<file path="config.mk">
export PLATFORM = asap7
export DESIGN_NAME = memory_mapper_ctx
export DESIGN_NICKNAME = d
export VERILOG_FILES = /design/src/rtl/memory_mapper_pkg.sv /design/src/rtl/mm_ctx_switch.sv /design/src/rtl/memory_mapper_ctx.sv
export SDC_FILE = /design/constraint.sdc
export NUM_CORES = 1
export LEC_CHECK = 0
export BUFFER_PORTS_ARGS = -buffer_cell BUFx2_ASAP7_75t_R
export CORE_MARGIN = 0.5
export CORE_UTILIZATION = 50
export CORNER = TC
export DETAILED_ROUTE_END_ITERATION = 10
export PLACE_DENSITY = 0.7
export SLEW_MARGIN = 30
export SYNTH_ARGS = -nofsm -noshare
export SYNTH_HDL_FRONTEND = slang
export SYNTH_SLANG_ARGS = --single-unit
export TNS_END_PERCENT = 50
</file>
<file path="constraint.sdc">
# times in ps, capacitances in fF
create_clock -name clk -period 330 [get_ports clk]
set_clock_uncertainty 10 [all_clocks]
set_input_delay 33 -clock clk [delete_from_list [all_inputs] [get_ports clk]]
set_output_delay 33 -clock clk [all_outputs]
set_load 2 [all_outputs]
</file>
<file path="src/rtl/memory_mapper_pkg.sv">
`default_nettype none
// ============================================================================
//  Module   : memory_mapper_pkg
//  Purpose  : Shared types for the multi-context memory mapper: page-table
//             entry layout, control-register indices and the context-switch
//             FSM state encoding.
//  Ports    : none (package)
//  Revision : 1.0  initial release
// ============================================================================
package memory_mapper_pkg;

    // Frame width the entry struct is built for; the top checks its own
    // FRAME_BITS parameter against this at elaboration.
    localparam int MM_FRAME_BITS = 12;

    // Page-table entry, laid out exactly as on cfg_wdata/cfg_rdata:
    // [F+1]=valid, [F]=write-protect, [F-1:0]=frame.
    typedef struct packed {
        logic                     valid;
        logic                     wp;
        logic [MM_FRAME_BITS-1:0] frame;
    } mm_entry_t;

    // Control-register indices (low two bits of cfg_addr with MSB set)
    localparam logic [1:0] REG_CTRL  = 2'd0;
    localparam logic [1:0] REG_CTX   = 2'd1;
    localparam logic [1:0] REG_FSTAT = 2'd2;
    localparam logic [1:0] REG_FINFO = 2'd3;

    // Context-switch FSM
    typedef enum logic [0:0] {
        SW_IDLE  = 1'b0,
        SW_ARMED = 1'b1
    } sw_state_e;

endpackage : memory_mapper_pkg
`default_nettype wire

</file>
<file path="src/rtl/mm_ctx_switch.sv">
`default_nettype none
// ============================================================================
//  Module   : mm_ctx_switch
//  Purpose  : Deferred task-switch controller. A CTX write arms the switch;
//             the active context changes only after SWITCH_DELAY opcode-fetch
//             strobes, so the switch lands on an instruction boundary.
//  Ports    : clk, rst_n         clock, async active-low reset
//             ctx_wr_i           CTX register write strobe
//             ctx_wdata_i        requested next context
//             cpu_sync_i         opcode-fetch strobe
//             active_o           context used for translation
//             pending_o          a switch is armed but not yet committed
//  Revision : 1.0  initial release
// ============================================================================
module mm_ctx_switch
    import memory_mapper_pkg::*;
#(
    parameter int CTX_BITS     = 2,
    parameter int SWITCH_DELAY = 1
) (
    input  logic                clk,
    input  logic                rst_n,
    input  logic                ctx_wr_i,
    input  logic [CTX_BITS-1:0] ctx_wdata_i,
    input  logic                cpu_sync_i,
    output logic [CTX_BITS-1:0] active_o,
    output logic                pending_o
);

    localparam int CNT_W = (SWITCH_DELAY < 2) ? 1 : $clog2(SWITCH_DELAY + 1);
    localparam logic [CNT_W-1:0] C_LOAD = CNT_W'(SWITCH_DELAY);
    localparam logic [CNT_W-1:0] C_ONE  = CNT_W'(1);

    sw_state_e           state_q, state_d;
    logic [CTX_BITS-1:0] next_q,  next_d;
    logic [CTX_BITS-1:0] active_q, active_d;
    logic [CNT_W-1:0]    count_q, count_d;

    always_ff @(posedge clk or negedge rst_n) begin
        if (!rst_n) begin
            state_q  <= SW_IDLE;
            next_q   <= '0;
            active_q <= '0;
            count_q  <= '0;
        end else begin
            state_q  <= state_d;
            next_q   <= next_d;
            active_q <= active_d;
            count_q  <= count_d;
        end
    end

    always_comb begin
        state_d  = state_q;
        next_d   = next_q;
        active_d = active_q;
        count_d  = count_q;

        // A CTX write always wins: it (re)loads the target and the countdown,
        // even while armed and even if a sync arrives in the same cycle.
        if (ctx_wr_i) begin
            next_d = ctx_wdata_i;
            if (SWITCH_DELAY == 0) begin
                active_d = ctx_wdata_i;
                state_d  = SW_IDLE;
            end else begin
                count_d = C_LOAD;
                state_d = SW_ARMED;
            end
        end else begin
            case (state_q)
                SW_ARMED: begin
                    if (cpu_sync_i) begin
                        if (count_q == C_ONE) begin
                            active_d = next_q;
                            count_d  = '0;
                            state_d  = SW_IDLE;
                        end else begin
                            count_d = count_q - C_ONE;
                        end
                    end
                end
                default: begin
                    state_d = SW_IDLE;
                end
            endcase
        end
    end

    assign active_o  = active_q;
    assign pending_o = (state_q == SW_ARMED);

endmodule : mm_ctx_switch
`default_nettype wire

</file>
<file path="src/rtl/memory_mapper_ctx.sv">
`default_nettype none
// ============================================================================
//  Module   : memory_mapper_ctx
//  Purpose  : Multi-context page mapper. Translates CPU page index ma through
//             the page table of the active context to a physical frame, with
//             valid/write-protect checking, sticky fault capture + IRQ and a
//             context switch deferred to an opcode fetch.
//  Ports    : clk, rst_n                 clock, async active-low reset
//             cfg_cs/cfg_rw/cfg_addr/    configuration window (entries and
//             cfg_wdata                  control registers)
//             cfg_rdata/cfg_rvalid       registered read return, 1-cycle lat.
//             cpu_access/cpu_rw/cpu_sync CPU bus qualifiers
//             ma -> mo                   page index in, frame out
//             mo_fault                   current access faults (comb)
//             irq                        fault interrupt (level)
//  Revision : 1.0  initial release
// ============================================================================
module memory_mapper_ctx
    import memory_mapper_pkg::*;
#(
    parameter int PAGE_BITS    = 4,
    parameter int FRAME_BITS   = 12,
    parameter int CTX_BITS     = 2,
    parameter int SWITCH_DELAY = 1
) (
    input  logic                          clk,
    input  logic                          rst_n,
    input  logic                          cfg_cs,
    input  logic                          cfg_rw,
    input  logic [CTX_BITS+PAGE_BITS:0]   cfg_addr,
    input  logic [FRAME_BITS+1:0]         cfg_wdata,
    output logic [FRAME_BITS+1:0]         cfg_rdata,
    output logic                          cfg_rvalid,
    input  logic                          cpu_access,
    input  logic                          cpu_rw,
    input  logic                          cpu_sync,
    input  logic [PAGE_BITS-1:0]          ma,
    output logic [FRAME_BITS-1:0]         mo,
    output logic                          mo_fault,
    output logic                          irq
);

    localparam int IDX_BITS  = CTX_BITS + PAGE_BITS;
    localparam int ADDR_BITS = IDX_BITS + 1;
    localparam int DATA_BITS = FRAME_BITS + 2;
    localparam int INFO_BITS = 1 + CTX_BITS + PAGE_BITS;
    localparam int NUM_ENTRY = 1 << IDX_BITS;

    if (FRAME_BITS != MM_FRAME_BITS || FRAME_BITS < PAGE_BITS) begin : g_param_check
        $error("memory_mapper_ctx: unsupported FRAME_BITS/PAGE_BITS combination");
    end

    // ------------------------------------------------------------------
    // Config-window decode
    // ------------------------------------------------------------------
    logic                w_wr, w_rd, w_is_reg;
    logic [1:0]          w_reg_idx;
    logic [IDX_BITS-1:0] w_idx;

    assign w_wr      = cfg_cs & ~cfg_rw;
    assign w_rd      = cfg_cs &  cfg_rw;
    assign w_is_reg  = cfg_addr[ADDR_BITS-1];
    assign w_reg_idx = cfg_addr[1:0];
    assign w_idx     = cfg_addr[IDX_BITS-1:0];

    logic w_wr_ctrl, w_wr_ctx, w_wr_fstat;
    assign w_wr_ctrl  = w_wr & w_is_reg & (w_reg_idx == REG_CTRL);
    assign w_wr_ctx   = w_wr & w_is_reg & (w_reg_idx == REG_CTX);
    assign w_wr_fstat = w_wr & w_is_reg & (w_reg_idx == REG_FSTAT);

    // ------------------------------------------------------------------
    // Page table: plain RAM, deliberately not reset
    // ------------------------------------------------------------------
    mm_entry_t table_q [NUM_ENTRY];

    always_ff @(posedge clk) begin
        if (w_wr && !w_is_reg) begin
            table_q[w_idx] <= mm_entry_t'(cfg_wdata);
        end
    end

    // ------------------------------------------------------------------
    // Context switch
    // ------------------------------------------------------------------
    logic [CTX_BITS-1:0] w_active;
    logic                w_pending;

    mm_ctx_switch #(
        .CTX_BITS     (CTX_BITS),
        .SWITCH_DELAY (SWITCH_DELAY)
    ) u_ctx_switch (
        .clk         (clk),
        .rst_n       (rst_n),
        .ctx_wr_i    (w_wr_ctx),
        .ctx_wdata_i (cfg_wdata[CTX_BITS-1:0]),
        .cpu_sync_i  (cpu_sync),
        .active_o    (w_active),
        .pending_o   (w_pending)
    );

    // ------------------------------------------------------------------
    // Control state
    // ------------------------------------------------------------------
    logic                 enable_q, irq_en_q;
    logic                 fault_q, fault_d;
    logic                 ovr_q, ovr_d;
    logic [INFO_BITS-1:0] info_q, info_d;

    // ------------------------------------------------------------------
    // Translation
    // ------------------------------------------------------------------
    mm_entry_t       w_entry;
    logic [FRAME_BITS-1:0] w_pass;

    assign w_entry = table_q[{w_active, ma}];

    always_comb begin
        w_pass                 = '0;
        w_pass[PAGE_BITS-1:0]  = ma;
    end

    assign mo       = enable_q ? w_entry.frame : w_pass;
    assign mo_fault = enable_q & cpu_access & (~w_entry.valid | (w_entry.wp & ~cpu_rw));
    assign irq      = fault_q & irq_en_q;

    // ------------------------------------------------------------------
    // Fault capture. A clear write is applied first, so a fault arriving in
    // the same cycle is treated as the first fault of a fresh episode.
    // Info uses the registered active context, i.e. the pre-switch one.
    // ------------------------------------------------------------------
    always_comb begin
        fault_d = fault_q & ~w_wr_fstat;
        ovr_d   = ovr_q   & ~w_wr_fstat;
        info_d  = info_q;
        if (mo_fault) begin
            if (!fault_d) begin
                fault_d = 1'b1;
                info_d  = {cpu_rw, w_active, ma};
            end else begin
                ovr_d = 1'b1;
            end
        end
    end

    always_ff @(posedge clk or negedge rst_n) begin
        if (!rst_n) begin
            enable_q <= 1'b0;
            irq_en_q <= 1'b0;
            fault_q  <= 1'b0;
            ovr_q    <= 1'b0;
            info_q   <= '0;
        end else begin
            if (w_wr_ctrl) begin
                enable_q <= cfg_wdata[0];
                irq_en_q <= cfg_wdata[1];
            end
            fault_q <= fault_d;
            ovr_q   <= ovr_d;
            info_q  <= info_d;
        end
    end

    // ------------------------------------------------------------------
    // Read path
    // ------------------------------------------------------------------
    logic [DATA_BITS-1:0] w_rd_mux;
    logic [DATA_BITS-1:0] rdata_q;
    logic                 rvalid_q;

    always_comb begin
        w_rd_mux = '0;
        if (!w_is_reg) begin
            w_rd_mux = table_q[w_idx];
        end else begin
            case (w_reg_idx)
                REG_CTRL: begin
                    w_rd_mux[0] = enable_q;
                    w_rd_mux[1] = irq_en_q;
                end
                REG_CTX: begin
                    w_rd_mux[CTX_BITS-1:0] = w_active;
                    w_rd_mux[CTX_BITS]     = w_pending;
                end
                REG_FSTAT: begin
                    w_rd_mux[0] = fault_q;
                    w_rd_mux[1] = ovr_q;
                end
                default: begin
                    w_rd_mux[INFO_BITS-1:0] = info_q;
                end
            endcase
        end
    end

    always_ff @(posedge clk or negedge rst_n) begin
        if (!rst_n) begin
            rdata_q  <= '0;
            rvalid_q <= 1'b0;
        end else begin
            rvalid_q <= w_rd;
            if (w_rd) begin
                rdata_q <= w_rd_mux;
            end
        end
    end

    assign cfg_rdata  = rdata_q;
    assign cfg_rvalid = rvalid_q;

endmodule : memory_mapper_ctx
`default_nettype wire
</file>
# Word level (Yosys, flattened, before mapping)
# Memory sizes are Yosys's and may differ from the RTL's.
# Cells that the tools add are included.
op_classes:
  add_sub_neg: 1
  mul: 0
  n_div: 0
  order_cmp: 0
  eq_ne: 2
  shift: 0
  muxes: 19
  bitwise: 19
  reduce_logical: 10
op_table:
  columns: ["cell", "count"]
  rows:
  - ["two-way mux 7 bit", 2]
  - ["two-way mux 1 bit", 13]
  - ["AND 1 bit", 12]
  - ["two-way mux 12 bit", 1]
  - ["NOT 1 bit", 6]
  - ["one-hot mux 2 bit (3 select lines)", 1]
  - ["two-way mux 4 bit", 1]
  - ["AND reduction 2 bit", 2]
  - ["AND reduction 4 bit", 1]
  - ["nonzero test 2 bit", 2]
  - ["OR reduction 3 bit", 1]
  - ["equality test 2 x 1 -> 1 bit (second input constant)", 1]
  - ["equality test 2 bit (second input constant)", 1]
  - ["logical NOT 2 bit", 1]
  - ["one-hot mux 1 bit (2 select lines)", 1]
  - ["OR reduction 2 bit", 1]
  - ["logical AND 1 bit", 1]
  - ["logical NOT 1 bit", 1]
  - ["bitwise OR 1 bit", 1]
  - ["subtractor 1 bit (second input constant)", 1]
totals:
  ff_bits: 32
  latch_bits: 0
  mem_bits_rw: 896
  romBits: 0
  input_bits: 32
  output_inout_bits: 29
  memories: 1
mem_list:
  columns: ["name", "words", "width", "read_ports", "rd_clocked_by_memory_dff", "write_ports", "line", "rtl"]
  rows:
  - ["table_q", 64, 14, 2, 0, 1, "memory_mapper_ctx.sv:74", "mm_entry_t table_q [NUM_ENTRY];"]

# Depth between registers and ports, before layout
# Gate-level depths: netlist of run 1.
logic_depth:
  ltp_word: 8
  depth_mapped: 12
  mapped_depth_nobuf: 8

# Hierarchy
# A second synthesis of run 1 with hierarchy kept.
unflattened:
  hier_cells: 6468
  hier_area_um2: 769.984
modules_own_cells:
  columns: ["mod", "instances", "cells_each", "area_each_um2", "seq_area_each_um2"]
  rows:
  - ["memory_mapper_ctx", 1, 6440, 765.887, 271.130]
  - ["mm_ctx_switch", 1, 28, 4.097, 2.274]

# Worst setup path after synthesis of run 1
# Ideal clock, no wire load.
synth_timing:
  kind: "in2out"
  from: "input ma[0]"
  to: "output mo[2]"
  t_arrival_ps: 306.2
  t_required_ps: 287.0
  path_slack_ps: -19.2
  cell_stages: 11
  path_cell_list: "BUFx6f -> BUFx12f -> BUFx6f -> NAND2x1 -> OA211x2 -> OA21x2 -> OR3x1 -> OA211x2 -> OR3x1 -> OA31x2 -> AO21x2"
synth_between:
  elab_chain_len: 2
synth_lines:
  columns: ["element", "line", "rtl"]
  rows:
  - ["start, declared", "memory_mapper_ctx.sv:37", "input logic [PAGE_BITS-1:0] ma,"]
  - ["memory (64 x 14 bit)", null, null]
  - ["two-way mux 12 bit", "memory_mapper_ctx.sv:122", "assign mo = enable_q ? w_entry.frame : w_pass;"]
  - ["end, declared", "memory_mapper_ctx.sv:38", "output logic [FRAME_BITS-1:0] mo,"]
# No other way between the ends.

==> results of run 1 <==
==> cells by family (layout without fill, tap and decap cells) <==
group	after synthesis	count (layout)	synth area share, %
AOI/OAI and AO/OA	2197	2197	30.3
and+or+nand+nor	2139	2139	24.6
buffers and inverters	1090	1739	9.42
DFF	928	928	35.7
other	1	32	0.00572
==> area by class of cell <==
type / instances / area share [%]
multi-input combinational: 4336 / 48.2
tie: 32 / 0.161
clock inverter: 17 / 0.236
inverter: 436 / 2.23
sequential: 928 / 31.4
timing repair buffer: 1210 / 14.2
tap: 361 / 1.21
clock buffer: 76 / 2.43
==> metrics by stage <==
step                utilization (%)  TNS (ps)  hold slack, ps
floorplan                         -      -137            1.84
global placement               55.3    -13956            47.5
detailed placement             55.3    -13720            48.1
CTS                            57.3     -1934           0.135
global route                   57.4     -2314            4.78
finish                         57.4     -2102            7.36
==> timing repair <==
item	in CTS	in global routing
setup buffers	19	19
hold buffers	57	1
endpoints found under the hold margin	466	2
cloned	2	0
pin swaps	43	36
gates resized for setup	50	13
setup endpoints to repair	23	32
==> state kept, by name, summed over array words and instances, names as in the netlist <==
name,cells
cfg_rdata,14
cfg_rvalid,1
enable_q,1
fault_q,1
info_q,7
irq_en_q,1
ovr_q,1
table_q,896
u_ctx_switch.active_o,2
u_ctx_switch.count_q,1
u_ctx_switch.next_q,2
u_ctx_switch.pending_o,1
==> where the power goes <==
part           total (mW)  leakage, nW  switching, mW  internal [mW]
clock network        2.66         35.1           1.27           1.39
logic                2.51          611           1.17           1.34
registers            4.07          200          0.267           3.80
==> layer usage <==
| layer | GRT usage, % | up-vias | share of wire [%] |
|---|---|---|---|
| M7 | 0.0857 | - | 0.057 |
| M5 | 4.16 | 28 | 3.6 |
| M2 | 41.1 | 34800 | 32 |
| M3 | 35.5 | 5843 | 47 |
| M1 | - | 23000 | - |
| M6 | 0.0586 | 4 | 0.12 |
| M4 | 5.95 | 524 | 17 |
==> synth_stat cells, drive strengths merged (6+ instances only) <==
master / count / share of area (%)
AOI21: 16 / 0.24
OA21: 82 / 1.1
DFFASRHQN: 32 / 1.6
OAI21: 38 / 0.58
OA211: 560 / 8.5
AO221: 69 / 1.3
AO22: 13 / 0.23
AO21: 1201 / 14
AO33: 6 / 0.11
AOI22: 7 / 0.13
OR4: 16 / 0.21
OR2: 87 / 0.99
AOI211: 21 / 0.48
NOR2: 927 / 11
AND2: 252 / 2.9
INV: 436 / 2.5
OAI22: 54 / 1.0
NAND2: 499 / 5.7
AO32: 19 / 0.29
OA222: 72 / 1.6
AND3: 105 / 1.2
DFFHQN: 896 / 34
OR3: 241 / 2.8
OA22: 29 / 0.55
BUF: 654 / 6.9
==> placed cells by master, fill, tap and decap left out, types with 6 or more instances in the layout <==
master / count
AND3x1: 99
BUFx3: 791
BUFx2: 104
DFFHQNx1: 896
BUFx10: 14
BUFx16f: 46
AOI22x1: 7
AOI21x1: 16
NOR2x1: 924
TIEHIx1: 32
DFFASRHQNx1: 32
OAI22x1: 54
OA22x2: 29
AO33x2: 6
OR3x1: 239
AO221x1: 68
NAND2x1: 496
OA21x2: 82
BUFx8: 9
BUFx24: 7
OA222x2: 72
AOI211x1: 21
OR2x2: 87
OAI21x1: 38
OR4x1: 16
BUFx6f: 303
OA211x2: 560
AND2x2: 252
AO21x1: 1196
AO22x1: 8
INVx3: 9
INVx1: 425
AO32x1: 19
BUFx4f: 8
==> critical path, delay by kind of cell, from the launching register on <==
kind                   cells  cell delay, ps
and+or+nand+nor            3              85
buffers and inverters      1              18
AOI/OAI and AO/OA          5             164
DFF                        1              59
==> final timing paths <==
check / to
worst max-delay path: mo[2]
worst min-delay path: table_q[41][10]
worst max register to register: info_q[2]
worst min register to register: info_q[2]
max in group asynchronous: u_ctx_switch.next_q[1]
min in group asynchronous: cfg_rdata[0]
==> impl_results.rst, run 1 <==
.. list-table::
   :header-rows: 1

   * - Metric
     - Value
   * - Internal reg-to-reg setup slack
     - -69 ps
   * - Number of non-filler instances in the completed layout
     - 7396
   * - Placed standard-cell area
     - 839 sq um
   * - Insertion delay to the later sink of the worst-skew pair
     - 113 ps
   * - Final Max Tran Viols
     - 0
   * - Vias after detailed routing
     - 64200
   * - Post-Synthesis Cells
     - 6355
   * - Cells on Worst Hold Path
     - 3
   * - Crit-path max FO
     - 2
   * - Total Die Area
     - 0.00161 sq mm
   * - Layout fillers
     - 7860
   * - Number of levels in the clock H-tree
     - 2
   * - Final layout net count
     - 7027
   * - Worst Setup SP
     - table_q[7][2]
   * - I/O Pins
     - 61
   * - CP endpoint kind
     - output pin
   * - Root Buffer
     - BUFx8
   * - Fraction of layout cells with a size suffix above 1
     - 34.6%
   * - Horizontal die dimension
     - 40.1 um
   * - Kind of path behind the tightest hold check
     - in -> reg
   * - Sequential share of the synthesized area
     - 35.7%
   * - Global router's overall resource usage
     - 17.8%
   * - Peak per-stage delay on the critical path
     - 59 ps
   * - Pin count of the biggest net entering global routing
     - 65
   * - Diode insertion count for antenna repair
     - 0
   * - Remaining global-route overflow
     - 0
   * - Pre-CTS setup slack
     - -99.4 ps
   * - Max Buffers Root-to-Sink
     - 3
   * - Post-synth top flop
     - DFFHQNx1
   * - Post-placement cell count
     - 7208
   * - Area of the core
     - 0.00152 sq mm
   * - Outcome
     - finished with violations
   * - Post-detailed-route wirelength per cell
     - 3.33 um
   * - M4 wirelength from detailed routing
     - 4270 um
   * - Pwr dens
     - 10600 mW/mm^2
   * - Worst r2r path cells
     - 11
   * - TritonCTS clock tree
     - done
   * - Setup repair after global routing missed its margin
     - true
   * - Crit start category
     - flip-flop
   * - Number of flip-flops and latches in the synthesized netlist
     - 928
   * - Drt drc
     - 0
   * - Async set-or-reset flop fraction in the synthesized netlist
     - 3.45%
   * - First DRT Iteration DRCs
     - 2019
   * - DRT Wirelength
     - 24600 um
   * - Count of port buffers added during placement
     - 60
   * - Crit Reg-Reg Startpoint
     - u_ctx_switch.active_o[0]
   * - Ratio of routed vias to standard cells
     - 8.67
   * - Final worst path period share
     - 146%
   * - Max-capacitance violation count
     - 0
   * - Initial standard-cell utilization of the core
     - 50.4%
   * - Layout Area Growth over Synthesis
     - 14.0%
   * - Area taken by multi-input logic gates
     - 420 sq um
   * - Global-route wire length before repair
     - 34500 um
   * - Violations in the final reports
     - setup timing
   * - Clock Sinks
     - 928
   * - Top achievable clock speed
     - 2.08 GHz
   * - Syn_area_per_cell
     - 0.120 sq um
   * - Worst-case setup margin in the final layout
     - -152 ps
   * - Total setup violations reported at the end of the flow
     - 27
   * - Count of different cell masters after synthesis
     - 46
   * - Kind of critical path
     - reg -> out
   * - Cells traversed along the worst timing path
     - NAND2x1, OA211x2, OA21x2, OR3x1, OA211x2, OR3x1, OA31x2, AO21x2, BUFx6f
   * - Warnings from Yosys
     - 1
   * - Crit path time final
     - 482 ps
   * - TritonCTS Buffers
     - 51
   * - Detailed Routing Iterations Pass 1
     - 5
   * - Origin of the worst min-delay path
     - cfg_wdata[10]
   * - Antenna-violating nets left
     - 0
   * - Final Hold Vio Count
     - 0
   * - WP data arrival
     - 439 ps
   * - RD Place Congestion
     - 0.652
   * - Req. time, crit path
     - 287 ps
   * - Worst IR drop on VDD
     - 6.08 mV
   * - Clock transition at path regs
     - 18 ps
   * - Total area of sequential cells
     - 273 sq um
   * - Relative max-transition margin
     - 36.5%
   * - M2 WL
     - 7890 um
   * - Die Span Y
     - 40.1 um
   * - Worst path slowest cell
     - DFFHQNx1
   * - Total power
     - 9.24 mW
   * - Length of routed M3 wiring
     - 11500 um
   * - HPWL after DPL
     - 17600 um
   * - Core Rows
     - 144
   * - Netlist area before placement
     - 765 sq um
   * - Post-layout instance area
     - 872 sq um
   * - Pleak
     - 846 nW
   * - Actual transition at the worst max-transition pin
     - 203 ps
   * - Via count of the first global-routing pass
     - 53800
(Power assumes the default switching activity.)
==> run 2: changes to the inputs <==
--- a/config.mk
+++ b/config.mk
@@ -6,6 +6,7 @@
 export NUM_CORES = 1
 export LEC_CHECK = 0
 export BUFFER_PORTS_ARGS = -buffer_cell BUFx2_ASAP7_75t_R
+export CORE_ASPECT_RATIO = 1.2
 export CORE_MARGIN = 0.5
 export CORE_UTILIZATION = 50
 export CORNER = TC
==> run 2 against run 1 <==
The flow still finishes with violations (setup timing). Combinational power fell by 2%. Critical endpoint unchanged. First-iteration DRC count is 17% lower. Sequential share of layout area is 0.14 points higher. Critical path type unchanged. Register-to-register slack gained 16 ps. Via count decreased by 0.95%. Clock-buffer cell count shrank 4. Global-route usage decreased by 0.10 points. Final cell count decreased by 0.73%. Die area about the same. Highest routed layer is now M6.
==> impl_results.rst, run 2 (synthesized netlist as in run 1, its figures left out) <==
.. list-table::
   :header-rows: 1

   * - Metric
     - Value
   * - Outcome
     - finished with violations
   * - Violations in the final reports
     - setup timing
   * - Pre-CTS setup slack
     - -105 ps (-5.87 ps)
   * - Horizontal die dimension
     - 36.7 um (-8.5%)
   * - Final Max Tran Viols
     - 0 (unchanged)
   * - Peak per-stage delay on the critical path
     - 59 ps (about the same)
   * - Ratio of routed vias to standard cells
     - 8.66 (-0.22%)
   * - Relative max-transition margin
     - 32.4% (-4.1 points)
   * - Cells traversed along the worst timing path
     - NAND2x1, OA211x2, OA21x2, OR3x1, OA211x2, OR3x1, OA31x2, AO21x2, BUFx3
   * - HPWL after DPL
     - 17500 um (-0.54%)
   * - Final layout net count
     - 6939 (-1.3%)
   * - Flip-flop count of the largest register, all copies and words added
     - 896 (unchanged)
   * - Max Buffers Root-to-Sink
     - 3 (unchanged)
   * - Post-layout instance area
     - 868 sq um (-0.46%)
   * - Actual transition at the worst max-transition pin
     - 216 ps (+13.1 ps)
   * - Kind of critical path
     - reg -> out
   * - Diode insertion count for antenna repair
     - 0 (unchanged)
   * - Req. time, crit path
     - 287 ps (about the same)
   * - Max-capacitance violation count
     - 0 (unchanged)
   * - Global-route wire length before repair
     - 34200 um (-0.65%)
   * - Worst path slowest cell
     - DFFHQNx1
   * - Total setup violations reported at the end of the flow
     - 32 (+19%)
   * - CP endpoint kind
     - output pin
   * - Crit-path max FO
     - 2 (unchanged)
   * - Kind of path behind the tightest hold check
     - in -> async
   * - Antenna-violating nets left
     - 0 (unchanged)
   * - Number of levels in the clock H-tree
     - 2 (unchanged)
   * - Via count of the first global-routing pass
     - 54100 (+0.46%)
   * - Detailed Routing Iterations Pass 1
     - 5 (unchanged)
   * - Total power
     - 9.49 mW (+2.7%)
   * - Core Rows
     - 158 (+9.7%)
   * - Drt drc
     - 0 (unchanged)
   * - First DRT Iteration DRCs
     - 1681 (-17%)
   * - Remaining global-route overflow
     - 0 (unchanged)
   * - Pwr dens
     - 10900 mW/mm^2 (+3.2%)
   * - Pin count of the biggest net entering global routing
     - 65 (unchanged)
   * - I/O Pins
     - 61 (unchanged)
   * - Top achievable clock speed
     - 2.17 GHz (+4.7%)
   * - Area of the core
     - 0.00152 sq mm (+0.16%)
   * - Root Buffer
     - BUFx16f
   * - Vias after detailed routing
     - 63500 (-0.95%)
   * - Placed standard-cell area
     - 833 sq um (-0.77%)
   * - Die Span Y
     - 43.8 um (+9.3%)
   * - WP data arrival
     - 417 ps (-22 ps)
   * - Crit start category
     - flip-flop
   * - Count of port buffers added during placement
     - 60 (unchanged)
   * - Final worst path period share
     - 139% (-6.6 points)
   * - Total Die Area
     - 0.00161 sq mm (about the same)
   * - Final Hold Vio Count
     - 0 (unchanged)
   * - Layout Area Growth over Synthesis
     - 13.4%
   * - Setup repair after global routing missed its margin
     - true
   * - Post-placement cell count
     - 7170 (-0.53%)
   * - Most common cell after layout, fill and taps aside
     - AO21x1
   * - Clock Sinks
     - 928 (unchanged)
   * - Post-detailed-route wirelength per cell
     - 3.33 um (about the same)
   * - Number of non-filler instances in the completed layout
     - 7342 (-0.73%)
   * - Register containing the most flip-flops in the final layout
     - table_q
   * - TritonCTS Buffers
     - 49 (-3.9%)
   * - Worst IR drop on VDD
     - 5.77 mV (-5.1%)
   * - M2 WL
     - 7490 um (-5.0%)
   * - Layout fillers
     - 7908 (+0.61%)
   * - Length of routed M3 wiring
     - 12000 um (+4.3%)
   * - Global router's overall resource usage
     - 17.6% (-0.10 points)
   * - Leading cell types in the layout, fill and taps excluded
     - 1198 x AO21x1, 924 x NOR2x1, 896 x DFFHQNx1
   * - Initial standard-cell utilization of the core
     - 50.3% (-0.081 points)
   * - Crit path time final
     - 460 ps (-21.7 ps)
   * - Worst slack on hold paths
     - 11.1 ps (+3.76 ps)
   * - Pleak
     - 842 nW (-0.48%)
   * - Insertion delay to the later sink of the worst-skew pair
     - 97 ps (-15 ps)
   * - RD Place Congestion
     - 0.652 (about the same)
   * - Clock transition at path regs
     - 18 ps (about the same)
   * - Fraction of layout cells with a size suffix above 1
     - 33.8% (-0.84 points)
   * - Worst-case setup margin in the final layout
     - -130 ps (+21.7 ps)
   * - M4 wirelength from detailed routing
     - 3810 um (-11%)
   * - TritonCTS clock tree
     - done
   * - DRT Wirelength
     - 24400 um (-0.77%)
[run 2: changes by cell type in the layout (fill, tap and decap cells not counted), sizes merged]
cell,delta
BUF,-90
INV,+3
CKINVDC,-2
[run 2: power by group]
| part | switching, mW | internal, mW |
|---|---|---|
| registers | 0.264 | 3.81 |
| clock network | 1.25 | 1.71 |
| logic | 1.16 | 1.30 |
[run 2: per-stage QoR]
| step | utilization [%] | TNS, ps |
|---|---|---|
| floorplan | - | -137 |
| global placement | 54.8 | -11288 |
| detailed placement | 54.8 | -12045 |
| CTS | 56.9 | -1628 |
| global route | 57.1 | -1914 |
| finish | 57.1 | -1801 |
[run 2: area by class of cell]
| class | instances | area, sq um | area share [%] |
|---|---|---|---|
| sequential | 928 | 273 | 31.5 |
| timing repair buffer | 1124 | 116 | 13.3 |
| tie | 32 | 1.40 | 0.161 |
| clock buffer | 72 | 25.0 | 2.88 |
| inverter | 436 | 19.5 | 2.24 |
| clock inverter | 18 | 1.56 | 0.180 |
| tap | 396 | 11.5 | 1.33 |
| multi-input combinational | 4336 | 420 | 48.4 |
[run 2: timing repair]
item,4_1_cts,5_1_grt
cloned,1,1
hold buffers,41,0
gates resized for setup,32,26
setup buffers,32,9
hold endpoints to repair,256,0
endpoints found under the setup margin,26,33
pin swaps,49,32
[run 2: worst paths after layout]
kind | startpoint | end | slack (ps) | depth (start not counted)
max in group asynchronous | rst_n | u_ctx_switch.next_q[1] | 256 | 5
hold / removal | rst_n | enable_q | 11 | 5
setup reg to reg | u_ctx_switch.active_o[0] | info_q[2] | -53 | 11
hold reg to reg | info_q[3] | info_q[3] | 47 | 1
min in group clk | cfg_wdata[1] | table_q[24][1] | 12 | 3
setup / recovery | table_q[17][2] | mo[2] | -130 | 9
[run 2: layer usage]
layer | global-route usage [%] | up-vias | share of wire [%]
M3 | 37.3 | 5408 | 49
M2 | 38.3 | 34700 | 31
M6 | 0.139 | 0 | 0.18
M5 | 4.78 | 25 | 4.3
M7 | 0 | - | 0
M4 | 5.36 | 587 | 16
M1 | - | 22800 | -
[run 2: critical path, delay by kind of cell, from the launching register on]
kind	cells	cell delay, ps
AOI/OAI and AO/OA	5	159
buffers and inverters	1	21
DFF	1	59
and+or+nand+nor	3	79
==> run 3: changes to the inputs <==
--- a/config.mk
+++ b/config.mk
@@ -7,7 +7,7 @@
 export LEC_CHECK = 0
 export BUFFER_PORTS_ARGS = -buffer_cell BUFx2_ASAP7_75t_R
 export CORE_ASPECT_RATIO = 1.2
-export CORE_MARGIN = 0.5
+export CORE_MARGIN = 2
 export CORE_UTILIZATION = 50
 export CORNER = TC
 export DETAILED_ROUTE_END_ITERATION = 10
==> run 3 against run 2 <==
The flow still finishes with violations (setup timing). Sequential share of layout area up 0.090 points. Total power up 0.38%. Non-clock buffer count down 36. Register-to-register slack worse by 21 ps. Largest power group unchanged.
==> impl_results.rst, run 3 (synthesized netlist as in run 1, its figures left out) <==
.. list-table::
   :header-rows: 1

   * - Metric
     - Value
   * - Vias after detailed routing
     - 63400 (-0.25%)
   * - Remaining global-route overflow
     - 0 (unchanged)
   * - Worst path slowest cell
     - DFFHQNx1
   * - Pwr dens
     - 11000 mW/mm^2 (+0.67%)
   * - Area taken by multi-input logic gates
     - 420 sq um (about the same)
   * - Clock Sinks
     - 928 (unchanged)
   * - Max Buffers Root-to-Sink
     - 3 (unchanged)
   * - Kind of critical path
     - reg -> out
   * - First DRT Iteration DRCs
     - 1661 (-1.2%)
   * - Crit path time final
     - 462 ps (+2.10 ps)
   * - Post-placement cell count
     - 7140 (-0.42%)
   * - Total area of sequential cells
     - 273 sq um (unchanged)
   * - Global router's overall resource usage
     - 15.0% (-2.7 points)
   * - WP data arrival
     - 419 ps (+2 ps)
   * - Final Hold Vio Count
     - 0 (unchanged)
   * - I/O Pins
     - 61 (unchanged)
   * - Most common cell after layout, fill and taps aside
     - AO21x1
   * - Final Max Tran Viols
     - 0 (unchanged)
   * - Actual transition at the worst max-transition pin
     - 244 ps (+27.2 ps)
   * - TritonCTS Buffers
     - 49 (unchanged)
   * - Antenna-violating nets left
     - 0 (unchanged)
   * - Layout fillers
     - 7919 (+0.14%)
   * - Worst slack on hold paths
     - 9.81 ps (-1.31 ps)
   * - Number of non-filler instances in the completed layout
     - 7305 (-0.50%)
   * - Final layout net count
     - 6903 (-0.52%)
   * - Layout Area Growth over Synthesis
     - 13.1%
   * - Pleak
     - 838 nW (-0.46%)
   * - Relative max-transition margin
     - 23.9% (-8.5 points)
   * - Total Die Area
     - 0.00186 sq mm (+16%)
   * - Total setup violations reported at the end of the flow
     - 33 (+3.1%)
   * - Root Buffer
     - BUFx16f
   * - Crit-path max FO
     - 2 (unchanged)
   * - TritonCTS clock tree
     - done
   * - Fraction of layout cells with a size suffix above 1
     - 33.4% (-0.38 points)
   * - Crit Reg-Reg Startpoint
     - u_ctx_switch.active_o[0]
   * - Worst IR drop on VDD
     - 5.61 mV (-2.7%)
   * - CP endpoint kind
     - output pin
   * - DRT Wirelength
     - 24400 um (about the same)
   * - Flip-flop count of the largest register, all copies and words added
     - 896 (unchanged)
   * - Kind of cell with the highest combined delay on the critical path
     - compound AO/OA/AOI/OAI gates
   * - Drt drc
     - 0 (unchanged)
   * - Initial standard-cell utilization of the core
     - 50.3% (unchanged)
   * - Outcome
     - finished with violations
   * - Setup repair after global routing missed its margin
     - true
   * - Count of port buffers added during placement
     - 60 (unchanged)
   * - Peak per-stage delay on the critical path
     - 62 ps (+3 ps)
   * - Kind of path behind the tightest hold check
     - in -> reg
   * - Aggregate negative setup slack
     - -2014 ps (-214 ps)
   * - Pre-CTS setup slack
     - -108 ps (-2.28 ps)
   * - Clock transition at path regs
     - 17 ps (about the same)
   * - Req. time, crit path
     - 287 ps (about the same)
   * - Horizontal die dimension
     - 39.7 um (+8.2%)
   * - RD Place Congestion
     - 0.639 (-2.0%)
   * - Reg-to-Reg End
     - info_q[6]
   * - Number of levels in the clock H-tree
     - 2 (unchanged)
   * - Detailed Routing Iterations Pass 1
     - 5 (unchanged)
   * - Global-route wire length before repair
     - 34100 um (-0.37%)
   * - Worst-case setup margin in the final layout
     - -132 ps (-2.10 ps)
   * - Insertion delay to the later sink of the worst-skew pair
     - 98 ps (about the same)
   * - Via count of the first global-routing pass
     - 53500 (-1.0%)
   * - Leading cell types in the layout, fill and taps excluded
     - 1197 x AO21x1, 924 x NOR2x1, 896 x DFFHQNx1
   * - Post-detailed-route wirelength per cell
     - 3.34 um (+0.42%)
   * - HPWL after DPL
     - 17500 um (about the same)
   * - Diode insertion count for antenna repair
     - 0 (unchanged)
   * - Worst r2r path cells
     - 11 (unchanged)
   * - Origin of the worst min-delay path
     - cfg_wdata[9]
   * - Register containing the most flip-flops in the final layout
     - table_q
   * - Ratio of routed vias to standard cells
     - 8.68 (+0.25%)
   * - Total power
     - 9.52 mW (+0.38%)
   * - Top achievable clock speed
     - 2.17 GHz (-0.46%)
   * - Area of the core
     - 0.00152 sq mm (unchanged)
   * - Die Span Y
     - 46.8 um (+6.8%)
   * - Pin count of the biggest net entering global routing
     - 65 (unchanged)
   * - Placed standard-cell area
     - 830 sq um (-0.36%)
   * - Cells on Worst Hold Path
     - 5
   * - Cells traversed along the worst timing path
     - NAND2x1, OA211x2, OA21x2, OR3x1, OA211x2, OR3x1, OA31x2, AO21x2, BUFx6f
   * - Crit start category
     - flip-flop
   * - Buf+Inv Stages, Crit Path
     - 1 (unchanged)
   * - Violations in the final reports
     - setup timing
   * - Internal reg-to-reg setup slack
     - -74 ps (-21 ps)
   * - Final worst path period share
     - 140% (+0.64 points)
   * - Final cell utilization of the core
     - 56.9% (-0.16 points)
   * - Post-layout instance area
     - 865 sq um (-0.29%)
   * - Worst hold endpoint
     - table_q[25][9]
   * - Core Rows
     - 158 (unchanged)
   * - Max-capacitance violation count
     - 0 (unchanged)
[run 3: what timing repair did]
| item | in CTS | in global routing |
|---|---|---|
| endpoints found under the setup margin | 27 | 32 |
| hold endpoints to repair | 193 | 0 |
| setup buffers | 24 | 16 |
| resized for setup | 58 | 18 |
| pin swaps | 62 | 34 |
| gates cloned | 1 | 2 |
| hold buffers | 34 | 0 |
[run 3: metal layers]
layer / track usage (%) / vias up / routed length, um
M6: 0.115 / 0 / 44
M7: 0 / - / 0
M1: - / 22700 / -
M2: 33.3 / 34800 / 7690
M4: 4.32 / 487 / 3730
M5: 3.42 / 19 / 860
M3: 31.5 / 5372 / 12100
[run 3: layout make-up]
| cell class | instances | area share [%] |
|---|---|---|
| inverters | 436 | 2.25 |
| tie cells | 32 | 0.162 |
| clock buffers | 83 | 3.03 |
| flip-flops and latches | 928 | 31.6 |
| well taps | 396 | 1.33 |
| multi-input cells | 4336 | 48.5 |
| clock inverters | 6 | 0.0792 |
| repair buffers | 1088 | 13.0 |
[run 3: how the worst max path moves through the flow]
| stage | start | to | slack [ps] | depth (start not counted) |
|---|---|---|---|---|
| after detailed placement | ma[0] | info_q[6] | -108 | 11 |
| after global routing | table_q[2][0] | mo[0] | -140 | 9 |
| after CTS | table_q[2][0] | mo[0] | -140 | 9 |
| after global placement | ma[0] | info_q[5] | -111 | 11 |
| final | table_q[17][2] | mo[2] | -132 | 9 |
| after floorplan | ma[1] | mo[1] | -13 | 11 |
[run 3: where the power goes]
part           switching [mW]  leakage (nW)  internal [mW]  total [mW]
clock                    1.21          42.0           1.75        2.96
sequential              0.267           200           3.81        4.07
combinational            1.17           596           1.32        2.49
total                    2.65           838           6.88        9.52
[run 3: worst min-delay path, delay by kind of cell]
| kind | cells | cell delay (ps) |
|---|---|---|
| buffers and inverters | 4 | 76 |
| AOI/OAI and AO/OA | 1 | 20 |
